**config.mk**
```make
export PLATFORM = asap7
export DESIGN_NAME = inst_fetch
export DESIGN_NICKNAME = d
export VERILOG_FILES = /design/src/rtl/inst_fetch_pkg.sv /design/src/rtl/fetch_pc_reg.sv /design/src/rtl/inst_fetch.sv
export SDC_FILE = /design/constraint.sdc
export NUM_CORES = 1
export LEC_CHECK = 0
export ABC_AREA = 1
export BUFFER_PORTS_ARGS = -buffer_cell BUFx2_ASAP7_75t_R
export CORE_UTILIZATION = 50
export CORNER = TC
export DETAILED_ROUTE_END_ITERATION = 6
export HOLD_SLACK_MARGIN = 15.0
export PLACE_DENSITY = 0.8
export SYNTH_ARGS = -nofsm -noshare
export SYNTH_HDL_FRONTEND = slang
export SYNTH_SLANG_ARGS = --single-unit
```
**constraint.sdc**
```tcl
# times in ps, capacitances in fF
create_clock -name clk -period 590 [get_ports clk]
set_clock_uncertainty 5 [all_clocks]
set_input_delay 118 -clock clk [delete_from_list [all_inputs] [get_ports clk]]
set_output_delay 118 -clock clk [all_outputs]
set_load 2 [all_outputs]
```
**src/rtl/inst_fetch_pkg.sv**
```systemverilog
// Shared definitions for the instruction-fetch block.
//   - Default address/data widths for the fetch unit.
//   - Program counter value loaded by reset.
//   - Fetch FSM state encoding.
package inst_fetch_pkg;

  localparam int AW_DEFAULT = 4;
  localparam int DW_DEFAULT = 32;
  localparam int RESET_PC   = 0;

  typedef enum logic [2:0] {
    S_IDLE,
    S_FETCH,
    S_WAIT,
    S_HOLD,
    S_HALT
  } state_t;

endpackage

```
**src/rtl/fetch_pc_reg.sv**
```systemverilog
// Program counter register for the fetch unit.
// Ports:
//   clk       in   clock, rising edge
//   rst_n     in   asynchronous active-low reset (pc -> RESET_PC)
//   load      in   load load_addr (takes priority over inc)
//   load_addr in   AW  redirect target
//   inc       in   advance pc by one, wrapping at 2^AW
//   pc        out  AW  current program counter
module fetch_pc_reg
  import inst_fetch_pkg::*;
#(
  parameter int AW = AW_DEFAULT
) (
  input  logic          clk,
  input  logic          rst_n,
  input  logic          load,
  input  logic [AW-1:0] load_addr,
  input  logic          inc,
  output logic [AW-1:0] pc
);

  always_ff @(posedge clk or negedge rst_n) begin
    if (!rst_n) begin
      pc <= AW'(RESET_PC);
    end else if (load) begin
      pc <= load_addr;
    end else if (inc) begin
      // Natural AW-bit overflow gives the modulo-2^AW wrap.
      pc <= pc + AW'(1);
    end
  end

endmodule

```
**src/rtl/inst_fetch.sv**
```systemverilog
// Single-issue instruction fetch unit.
// One instruction at a time: FETCH issues the read, WAIT captures the
// returned word into ir, HOLD presents it to decode until accepted.
// Ports:
//   clk, rst_n           clock / asynchronous active-low reset
//   en                   run enable, checked at instruction boundaries
//   halt                 stop request, checked at instruction boundaries
//   jmp_valid, jmp_addr  redirect pulse and target word address
//   imem_rd, imem_addr   instruction memory read strobe / address
//   imem_rdata           read data, valid one cycle after imem_rd
//   ir, ir_pc, ir_valid  instruction register, its address, valid flag
//   ir_ready             decode accepts ir
//   pc                   next address to fetch
//   halted               block is in HALT (sticky until reset)
module inst_fetch
  import inst_fetch_pkg::*;
#(
  parameter int AW = AW_DEFAULT,
  parameter int DW = DW_DEFAULT
) (
  input  logic          clk,
  input  logic          rst_n,
  input  logic          en,
  input  logic          halt,
  input  logic          jmp_valid,
  input  logic [AW-1:0] jmp_addr,
  output logic          imem_rd,
  output logic [AW-1:0] imem_addr,
  input  logic [DW-1:0] imem_rdata,
  output logic [DW-1:0] ir,
  output logic [AW-1:0] ir_pc,
  output logic          ir_valid,
  input  logic          ir_ready,
  output logic [AW-1:0] pc,
  output logic          halted
);

  state_t state;
  state_t state_nxt;
  logic   pc_load;
  logic   pc_inc;
  logic   ir_load;
  logic   ir_drop;

  fetch_pc_reg #(
    .AW(AW)
  ) u_pc (
    .clk      (clk),
    .rst_n    (rst_n),
    .load     (pc_load),
    .load_addr(jmp_addr),
    .inc      (pc_inc),
    .pc       (pc)
  );

  always_ff @(posedge clk or negedge rst_n) begin
    if (!rst_n) begin
      state <= S_IDLE;
    end else begin
      state <= state_nxt;
    end
  end

  // A redirect in FETCH/WAIT/HOLD wins over everything else; the word
  // still in flight is simply never captured because we go back to FETCH.
  always_comb begin
    state_nxt = state;
    pc_load   = 1'b0;
    pc_inc    = 1'b0;
    ir_load   = 1'b0;
    ir_drop   = 1'b0;
    unique case (state)
      S_IDLE: begin
        if (en) begin
          state_nxt = halt ? S_HALT : S_FETCH;
        end
      end
      S_FETCH: begin
        if (jmp_valid) begin
          pc_load   = 1'b1;
          ir_drop   = 1'b1;
          state_nxt = S_FETCH;
        end else begin
          state_nxt = S_WAIT;
        end
      end
      S_WAIT: begin
        if (jmp_valid) begin
          pc_load   = 1'b1;
          ir_drop   = 1'b1;
          state_nxt = S_FETCH;
        end else begin
          ir_load   = 1'b1;
          pc_inc    = 1'b1;
          state_nxt = S_HOLD;
        end
      end
      S_HOLD: begin
        if (jmp_valid) begin
          pc_load   = 1'b1;
          ir_drop   = 1'b1;
          state_nxt = S_FETCH;
        end else if (ir_ready) begin
          ir_drop = 1'b1;
          if (halt) begin
            state_nxt = S_HALT;
          end else if (!en) begin
            state_nxt = S_IDLE;
          end else begin
            state_nxt = S_FETCH;
          end
        end
      end
      S_HALT: begin
        state_nxt = S_HALT;
      end
      default: begin
        state_nxt = S_IDLE;
      end
    endcase
  end

  // Read strobe and address are decoded straight from the state so the
  // memory sees the request in the FETCH cycle itself.
  assign imem_rd   = (state == S_FETCH);
  assign imem_addr = imem_rd ? pc : '0;

  always_ff @(posedge clk or negedge rst_n) begin
    if (!rst_n) begin
      ir       <= '0;
      ir_pc    <= '0;
      ir_valid <= 1'b0;
      halted   <= 1'b0;
    end else begin
      halted <= (state_nxt == S_HALT);
      if (ir_load) begin
        ir       <= imem_rdata;
        ir_pc    <= pc;
        ir_valid <= 1'b1;
      end else if (ir_drop) begin
        ir_valid <= 1'b0;
      end
    end
  end

endmodule
```
== After elaboration in Yosys (flattened, before gate mapping) ==
Cells that the tools add are included.

* Bits in registers: 45
* Input port bits: 42

* $add $sub $neg: 1
* Equality and inequality tests: 5
* Multiplexer cells: 21
* Reductions and logical operators: 5

{| class="wikitable"
|+ Operators by type and width
! kind !! count
|-
| $mux W3 || 5
|-
| $pmux W3 S5 || 1
|-
| $mux W4 || 3
|-
| $mux W1 || 9
|-
| $eq A3 B2 Y1 const B || 2
|-
| $eq A3 B3 Y1 const B || 2
|-
| $add A4 B1 Y4 const B || 1
|-
| $mux W2 || 2
|-
| $reduce_bool A2 Y1 || 2
|-
| $eq A3 B1 Y1 const B || 1
|-
| $logic_not A3 Y1 || 1
|-
| $reduce_or A3 Y1 || 1
|-
| $pmux W1 S2 || 1
|-
| $reduce_or A2 Y1 || 1
|}

== Depth between registers and ports, before layout ==
Gate-level depths: netlist of run 1.

* Depth after elaboration: 6
* Mapped depth: 7
* Mapped depth without buffers: 6

== By module ==
A second synthesis of run 1 with hierarchy kept.

* Cell total of the unflattened synthesis: 226
* Area, all modules: 32.557 um^2

{| class="wikitable"
|+ By module, submodules not included
! module !! instances !! cells each !! area an instance (um^2) !! seq. area each (um^2)
|-
| inst_fetch || 1 || 197 || 28.344 || 15.163
|-
| fetch_pc_reg || 1 || 29 || 4.214 || 1.516
|}

== Least setup slack after synthesis of run 1 ==
No wires, ideal clock.

* Path kind: flip-flop to output port
* Start point: reg state[0]
* End point: out imem_addr[0]
* Data arrival time: 166.3 ps
* Required time: 467.0 ps
* Path slack: 300.7 ps
* Stages on the path, launching flop included: 5
* Buffers on the path: 1
* Cell sequence: DFFASRHQNx1 -> INVx1 -> AND3x1 -> BUFx3 -> AND2x2

* Cells in the longest elaborated chain, start to end: 2

{| class="wikitable"
|+ Ends and longest elaborated chain
! what !! RTL line !! text
|-
| start, declared || inst_fetch.sv:38 || <nowiki>state_t state;</nowiki>
|-
| start signal, assigned || inst_fetch.sv:60 || <nowiki>state <= state_nxt;</nowiki>
|-
| $eq A3 B1 Y1 || inst_fetch.sv:125 || <nowiki>assign imem_rd = (state == S_FETCH);</nowiki>
|-
| named net imem_rd || inst_fetch.sv:27 || <nowiki>output logic imem_rd,</nowiki>
|-
| $mux W4 || inst_fetch.sv:126 || <nowiki>assign imem_addr = imem_rd ? pc : '0;</nowiki>
|-
| end, declared || inst_fetch.sv:28 || <nowiki>output logic [AW-1:0] imem_addr,</nowiki>
|}

The timed path passes the listed nets, and every way through them passes these cells.

== Worst setup path after layout of run 1 ==
* Start point: reg state[0]
* End point: out imem_addr[2]

* Cells in the longest elaborated chain, start to end: 2

{| class="wikitable"
|+ Ends and longest elaborated chain
! what !! RTL line
|-
| $eq A3 B1 Y1 || inst_fetch.sv:125
|-
| $mux W4 || inst_fetch.sv:126
|}

Every way passes these cells.

==> results of run 1 <==
## layer usage
metal,GRT usage (%),wire [µm]
M3,12.8,240
M6,0,0
M7,0,0
M2,16.1,217
M4,3.39,78
M5,3.23,33
## sequential cells by signal, indices dropped and copies added (netlist names)
name / flops
ir: 32
ir_valid: 1
halted: 1
ir_pc: 4
state: 2
u_pc.pc: 4
## final cells by class
cell class              count  area (µm²)
well taps                  58        1.69
tie cells                  44        1.92
multi-input cells         123        12.1
fillers                   348        20.7
inverters                  50        2.25
flip-flops and latches     44        16.7
repair buffers             89        6.50
clock inverters             1      0.0729
clock buffers               7       0.642
## logic make-up after synthesis
logic type                Yosys count
AOI/OAI and AO/OA                  50
xor gates and xnor gates            2
buffers and inverters              58
DFF                                44
other                               1
and+or+nand+nor                    71
## final timing paths
kind / startpoint / endpoint / slack, ps
max: state[0] / imem_addr[2] / 213
min: ir_pc[0] / ir_pc[0] / 63
max reg2reg: halted / ir[10] / 248
min reg2reg: ir_pc[0] / ir_pc[0] / 63
max in group asynchronous: rst_n / ir[2] / 449
min in group asynchronous: rst_n / ir[25] / 86
## per-stage QoR
stage               cell area, µm²  worst slack, ps  instances  total power [µW]  util [%]
detailed placement            41.2              196        408               409      65.8
CTS                           41.9              212        416               453      66.9
global route                  41.9              200        416               467      66.9
finish                        41.9              213        416               449      66.9
floorplan                     34.2              301        269               345         -
global placement              41.2              201        408               406      65.8
## power by group through the flow
stage	Sequential (µW)	Clock (µW)	Combinational [µW]
after floorplan	185	0	160
after global routing	189	48.6	230
after global placement	189	0	218
after detailed placement	189	0	220
final	186	45.4	218
after CTS	186	46.3	220
## Yosys cell counts (all sizes together)
master	count	area (µm²)
TIEHI	1	0.0437
XOR2	2	0.335
NAND2	13	1.49
OAI21	4	0.467
DFFASRHQN	44	16.7
NOR3	3	0.481
INV	50	2.25
AND2	7	0.612
AOI21	2	0.233
AO22	1	0.131
AOI22	1	0.146
NOR2	44	4.02
AND3	3	0.262
NAND3	1	0.160
OA21	1	0.102
BUF	8	1.27
AO21	41	3.67
## worst max-delay path, cell delays in order, from the launching register on
cell and delay [ps]:
DFFASRHQNx1 79, INVx1 26, AND3x1 47, AND2x2 29, BUFx2 21
==> reports/results.tsv, run 1 <==
metric	value	unit
status	finished clean	
Slew Limit Fails	0	
largest net degree at the start of global routing	52	
first-pass GRT wire length	927	µm
Pre-Repair DR Iteration Count	4	
Tmin final	377	ps
Cell Int Power	277	µW
crit end category	output port	
adder-cell share of the synthesized area	0	%
RSZ-0062 raised after global routing	no	
fraction of layout cells with a size suffix above 1	34.6	%
DRC viols	0	
row cnt	29	
area grow syn2layout	29.4	%
Clk Latency, worst-skew pair	54	ps
Final ANT Viol Nets	0	
Final TNS setup	0	ps
post-synthesis compound-gate area fraction	14.7	%
initial core utilization	51.7	%
YS warnings	1	
gr ovfl total	0	
xor/xnor cell area share of the yosys netlist	1.04	%
TritonCTS clock tree	done	
commonest non-fill, non-tap cell in the layout	BUFx2	
drt via density	5.35	
Psw	173	µW
Critical Path Fanout Max	7	
drt total wl	570	µm
CTS Buf Count	5	
Worst Hold Slack	62.7	ps
Hold Path Depth	2	
# IOs	89	
worst path required time	467	ps
port bufs	88	
Max VDD drop	1980	µV
Rel. slew slack	30.5	%
register bit count reported by yosys	44	
Netlist cell types	26	
Post-CTS Setup Bufs	0	
Clk pwr share	10.1	%
# setup viols final	0	
Die ar.	101	µm²
clk slew on worst S/H paths	38	ps
PwrDens	10700	mW/mm²
chip height	10.0	µm
H-Tree Depth	2	
via count	2227	
Setup CP Type	flip-flop to output port	
Final Hold Vio Count	0	
synthesized cell area	32.4	µm²
Placer Congestion	0.526	
initial DRC count	52	
core area	62.6	µm²
Sw Share	38.4	%
Max Cap Viol	0	
largest family of logic cells by synthesized area	simple AND/OR/NAND/NOR gates	
Hold WC Path Type	flip-flop to flip-flop	
Register-to-Register Path Depth	5	
Max Freq	2650	MHz
most frequent cells in the layout	94 x BUFx2, 47 x INVx1, 44 x DFFASRHQNx1, 44 x TIEHIx1, 41 x NOR2x1	
CTS Buffer Depth	2	
CP arrival	254	ps
CP startpoint kind	flip-flop	
period utilisation layout	63.9	%
Worst Max-Slew Pin Slew	223	ps
chip width	10.0	µm
Static Leak	0.0259	µW
ANT cells	0	
Seq/Total Area, Yosys	51.6	%
simple-gate share of the synthesized area	21.7	%
Flop pwr share	41.3	%
HPWL after DPL	449	µm
combinational share of power	48.6	%
Avg Cell Area, Syn	0.143	µm²
Mapped Cells	226	
post-CTS resize count	0	
Tot GR Track Use	7.16	%
# hold bufs at CTS	0	
root buffer cell	BUFx2	
number of global-route vias before repair	2135	
Avg WL per Cell	1.37	µm
Net count, final	399	
# clock sinks	44	
Power figures use the tool's default switching activity.
==> run 2: changes to the inputs <==
==> constraint.sdc (replaced) <==
# times in ps, capacitances in fF
create_clock -name clk -period 360 [get_ports clk]
set_clock_uncertainty 5 [all_clocks]
set_input_delay 72 -clock clk [delete_from_list [all_inputs] [get_ports clk]]
set_output_delay 72 -clock clk [all_outputs]
set_load 2 [all_outputs]
==> run 2 against run 1 <==
Compared with the run above:
- sequential share of layout area rose by 0.056 points
- non-clock buffer count rose by 1
- clock power rose by 37%
- core utilization fell by 0.093 points
- sequential power rose by 64%
- setup slack got worse by 190 ps
- highest routed layer unchanged
- wire length rose by 4.9%
==> reports/results.tsv, run 2 (synthesized netlist as in run 1, its figures left out) <==
metric	value	unit	change
CP startpoint kind	flip-flop		
Rel. slew slack	40.7	%	+10 points
CP delay by family, top	flip-flops		
via count	2307		+3.6%
initial core utilization	51.7	%	unchanged
clk slew on worst S/H paths	40	ps	+3 ps
area grow syn2layout	29.2	%	
fraction of layout cells with a size suffix above 1	34.6	%	unchanged
CTS Buffer Depth	2		unchanged
Critical Path Fanout Max	7		unchanged
HPWL after DPL	476	µm	+5.8%
largest net degree at the start of global routing	45		-13%
register name with the most flops	ir		
number of global-route vias before repair	2251		+5.4%
chip height	10.0	µm	unchanged
Final Util	66.8	%	-0.093 points
# hold bufs at CTS	0		unchanged
most frequent cells in the layout	93 x BUFx2, 47 x INVx1, 44 x DFFASRHQNx1, 44 x TIEHIx1, 41 x NOR2x1		
Net count, final	400		+0.25%
reg2reg start	halted		
core area	62.6	µm²	unchanged
Avg WL per Cell	1.44	µm	+4.9%
max reg flops	32		unchanged
largest registers	ir (32), ir_pc (4), u_pc.pc (4)		
H-Tree Depth	2		unchanged
initial DRC count	72		+38%
Worst Setup SP	state[0]		
Max VDD drop	3720	µV	+88%
commonest non-fill, non-tap cell in the layout	BUFx2		
drt via density	5.55		+3.6%
CP arrival	258	ps	+4 ps
crit-path max cell delay	81	ps	+3 ps
# clock sinks	44		unchanged
Slowest-stage cell, CP	DFFASRHQNx1		
ANT cells	0		unchanged
critical-path cell list	INVx1 -> AND3x1 -> AND2x2 -> BUFx2		
Hold WC Path Type	input port to flip-flop		
DRC viols	0		unchanged
CTS Buf Count	5		unchanged
Static Leak	0.0260	µW	+0.33%
status	finished clean		
post-CTS resize count	0		unchanged
root buffer cell	BUFx2		
TritonCTS clock tree	done		
PwrDens	17400	mW/mm²	+62%
Final ANT Viol Nets	0		unchanged
# IOs	89		unchanged
Post-CTS Setup Bufs	0		unchanged
first-pass GRT wire length	982	µm	+5.9%
hold_sp	imem_rdata[8]		
drt total wl	598	µm	+4.9%
Setup CP Type	flip-flop to output port		
Tmin final	335	ps	
port bufs	88		unchanged
Max Freq	2980	MHz	
Tot GR Track Use	7.49	%	+0.33 points
# setup viols final	0		unchanged
crit end category	output port		
RSZ-0062 raised after global routing	no		
Slew Limit Fails	0		unchanged
period utilisation layout	93.1	%	
Worst Max-Slew Pin Slew	190	ps	-32.9 ps
M2 wire length	211	µm	-2.8%
M3 Routed Length	275	µm	+15%
Clk Latency, worst-skew pair	54	ps	about the same
row cnt	29		unchanged
Placer Congestion	0.531		+1.0%
Max Cap Viol	0		unchanged
Die ar.	101	µm²	unchanged
Final TNS setup	0	ps	unchanged
Pre-Repair DR Iteration Count	2		-2
M4 routed WL	81	µm	+3.8%
layout filler cell count	365		+4.9%
Final Hold Vio Count	0		unchanged
gr ovfl total	0		unchanged
worst path required time	283	ps	-184 ps
chip width	10.0	µm	unchanged
worst path bufs/invs	2		unchanged
## run 2: cell count changes in the layout (fill, tap and decap cells not counted), sizes merged
| cell | delta |
|---|---|
| BUF | -1 |
| INV | +1 |
## run 2: layer usage
layer,part of all wire [%],global-route usage [%],vias to the layer above
M7,0,0,-
M6,0,0,0
M5,5.2,2.60,0
M4,14,3.35,39
M3,46,14.5,157
M2,35,16.4,1217
M1,-,-,894
## run 2: final cells by class
cell class / instances / area (µm²) / area share, %
clock inverter: 2 / 0.146 / 0.349
sequential: 44 / 16.7 / 39.9
clock buffer: 5 / 0.365 / 0.872
multi-input combinational: 123 / 12.1 / 29.0
tap: 58 / 1.69 / 4.04
tie: 44 / 1.92 / 4.60
inverter: 50 / 2.25 / 5.37
timing repair buffer: 90 / 6.65 / 15.9
## run 2: power by group
part / internal, µW / switching (µW)
Clock: 16.6 / 45.4
Combinational: 178 / 182
Sequential: 245 / 59.6
Total: 440 / 287
## run 2: worst register-to-register path, delay by kind of cell (launching register included)
family | cells | stage delay [ps]
buffers and inverters | 1 | 51
flip-flops | 1 | 93
AND/OR/NAND/NOR | 3 | 86
AO/OA/AOI/OAI | 1 | 19
## run 2: path summary, 6_finish.rpt
| path | end | slack, ps | depth (start not counted) |
|---|---|---|---|
| max | imem_addr[0] | 25 | 4 |
| min | ir[8] | 25 | 2 |
| max reg2reg | ir[21] | 90 | 5 |
| min reg2reg | ir_pc[1] | 63 | 2 |
| max in group asynchronous | ir[5] | 267 | 1 |
| min in group asynchronous | ir[23] | 46 | 1 |
## run 2: stage by stage
step	hold slack [ps]	area [µm²]	total power, µW	worst slack, ps	std cells
2_1_floorplan	45.8	34.2	566	117	269
3_3_place_gp	65.0	41.3	667	87.6	409
3_5_place_dp	65.0	41.3	673	83.3	409
4_1_cts	23.5	41.8	732	23.4	416
5_1_grt	20.9	41.8	757	12.3	416
6_report	24.5	41.8	727	24.9	416
==> run 3: changes to the inputs <==
--- a/config.mk
+++ b/config.mk
@@ -12,6 +12,7 @@
 export DETAILED_ROUTE_END_ITERATION = 6
 export HOLD_SLACK_MARGIN = 15.0
 export PLACE_DENSITY = 0.8
+export SETUP_SLACK_MARGIN = 50.0
 export SYNTH_ARGS = -nofsm -noshare
 export SYNTH_HDL_FRONTEND = slang
 export SYNTH_SLANG_ARGS = --single-unit
==> run 3 against run 2 <==
Compared with the run above:
- global-route usage increased by 0.094 points
- cell area rose by 0.94%
- critical endpoint unchanged
- highest routed layer unchanged
- power up 1.2%
- core utilization rose by 0.63 points
- first-iteration DRC count is 4.2% higher
- sequential power hardly changed
- combinational power increased by 3%
==> reports/results.tsv, run 3 (synthesized netlist as in run 1, its figures left out) <==
metric	value	unit	change
root buffer cell	BUFx2		
CP startpoint kind	flip-flop		
most frequent cells in the layout	93 x BUFx2, 46 x INVx1, 44 x DFFASRHQNx1, 44 x TIEHIx1, 41 x NOR2x1		
layout filler cell count	365		unchanged
M2 wire length	215	µm	+1.9%
Tot GR Track Use	7.58	%	+0.094 points
H-Tree Depth	2		unchanged
Worst Hold Slack	24.5	ps	-0.0367 ps
Max Cap Viol	0		unchanged
Static Leak	0.0266	µW	+2.3%
ANT cells	0		unchanged
worst path bufs/invs	1		-1
RSZ-0062 raised after global routing	no		
Setup CP Type	flip-flop to output port		
Net count, final	403		+0.75%
core area	62.6	µm²	unchanged
Die ar.	101	µm²	unchanged
Worst Max-Slew Pin Slew	190	ps	+0.0820 ps
Slowest-stage cell, CP	DFFASRHQNx1		
row cnt	29		unchanged
status	finished clean		
initial DRC count	75		+4.2%
DRC viols	0		unchanged
clk slew on worst S/H paths	40	ps	about the same
area grow syn2layout	30.5	%	
TritonCTS clock tree	done		
Cells after DPL	409		unchanged
fraction of layout cells with a size suffix above 1	35.7	%	+1.1 points
Avg WL per Cell	1.45	µm	+0.94%
via count	2300		-0.30%
PwrDens	17400	mW/mm²	+0.30%
critical-path cell list	AND3x4 -> AND2x2 -> BUFx2		
# clock sinks	44		unchanged
CTS Buf Count	5		unchanged
M3 Routed Length	279	µm	+1.5%
Hold WC Path Type	input port to flip-flop		
chip height	10.0	µm	unchanged
Placer Congestion	0.531		unchanged
Max Freq	3320	MHz	+11%
gr ovfl total	0		unchanged
Final Hold Vio Count	0		unchanged
Final ANT Viol Nets	0		unchanged
Pre-Repair DR Iteration Count	3		+1
Slew Limit Fails	0		unchanged
hold_sp	imem_rdata[8]		
Final TNS setup	0	ps	unchanged
reg2reg start	state[1]		
Clk Latency, worst-skew pair	54	ps	about the same
crit end category	output port		
HPWL after DPL	476	µm	unchanged
largest net degree at the start of global routing	45		unchanged
worst path required time	283	ps	about the same
number of global-route vias before repair	2256		+0.22%
crit-path max cell delay	82	ps	about the same
non-filler cells, final	419		+0.72%
# setup viols final	0		unchanged
Critical Path Fanout Max	7		unchanged
register name with the most flops	ir		
CP arrival	224	ps	-34 ps
CTS Buffer Depth	2		unchanged
initial core utilization	51.7	%	unchanged
first-pass GRT wire length	994	µm	+1.2%
port bufs	88		unchanged
commonest non-fill, non-tap cell in the layout	BUFx2		
Rel. slew slack	40.7	%	about the same
drt via density	5.49		-1.0%
CP delay by family, top	flip-flops		
M4 routed WL	83	µm	+2.5%
max reg flops	32		unchanged
# IOs	89		unchanged
Tmin final	301	ps	-34.0 ps
Max VDD drop	3850	µV	+3.4%
chip width	10.0	µm	unchanged
drt total wl	608	µm	+1.7%
largest registers	ir (32), ir_pc (4), u_pc.pc (4)		
Worst Setup SP	state[1]		
period utilisation layout	83.6	%	-9.5 points
==> run 3: final timing paths <==
check | slack [ps] | depth (start not counted) | end
worst max register to register | 79 | 7 | u_pc.pc[3]
min in group asynchronous | 43 | 1 | ir[22]
worst min-delay path | 24 | 2 | ir[8]
max in group asynchronous | 267 | 1 | ir[5]
worst min register to register | 63 | 2 | ir_pc[1]
worst max-delay path | 59 | 3 | imem_addr[0]
==> run 3: power by group <==
group / total, µW / switching [µW] / internal (µW)
logic: 372 / 188 / 184
registers: 302 / 56.3 / 245
clock network: 62.4 / 45.8 / 16.7
total: 736 / 290 / 446
==> run 3: layer usage <==
layer	global-route usage [%]	share of wire, %
M5	2.60	5.1
M7	0	0
M2	16.6	35
M6	0	0
M3	14.7	46
M4	3.39	14
==> run 3: area by class of cell <==
cell class | count | area [µm²] | area share, %
tie | 44 | 1.92 | 4.56
inverter | 50 | 2.26 | 5.35
tap | 58 | 1.69 | 4.01
sequential | 44 | 16.7 | 39.5
timing repair buffer | 93 | 6.91 | 16.4
multi-input combinational | 123 | 12.2 | 29.0
clock inverter | 2 | 0.146 | 0.345
clock buffer | 5 | 0.365 | 0.864
==> run 3: metrics by stage <==
step | util, % | total power (µW) | area [µm²] | setup WS [ps]
finish | 67.5 | 736 | 42.2 | 59.0
global route | 67.5 | 765 | 42.2 | 50.7
CTS | 67.3 | 738 | 42.1 | 56.0
detailed placement | 66.0 | 673 | 41.3 | 83.3
floorplan | - | 566 | 34.2 | 117
global placement | 66.0 | 667 | 41.3 | 87.6
==> run 3: what timing repair did <==
item,CTS,global route
hold buffers,0,0
setup endpoints to repair,5,4
setup buffers,2,1
gates cloned,0,0
resized for setup,2,1
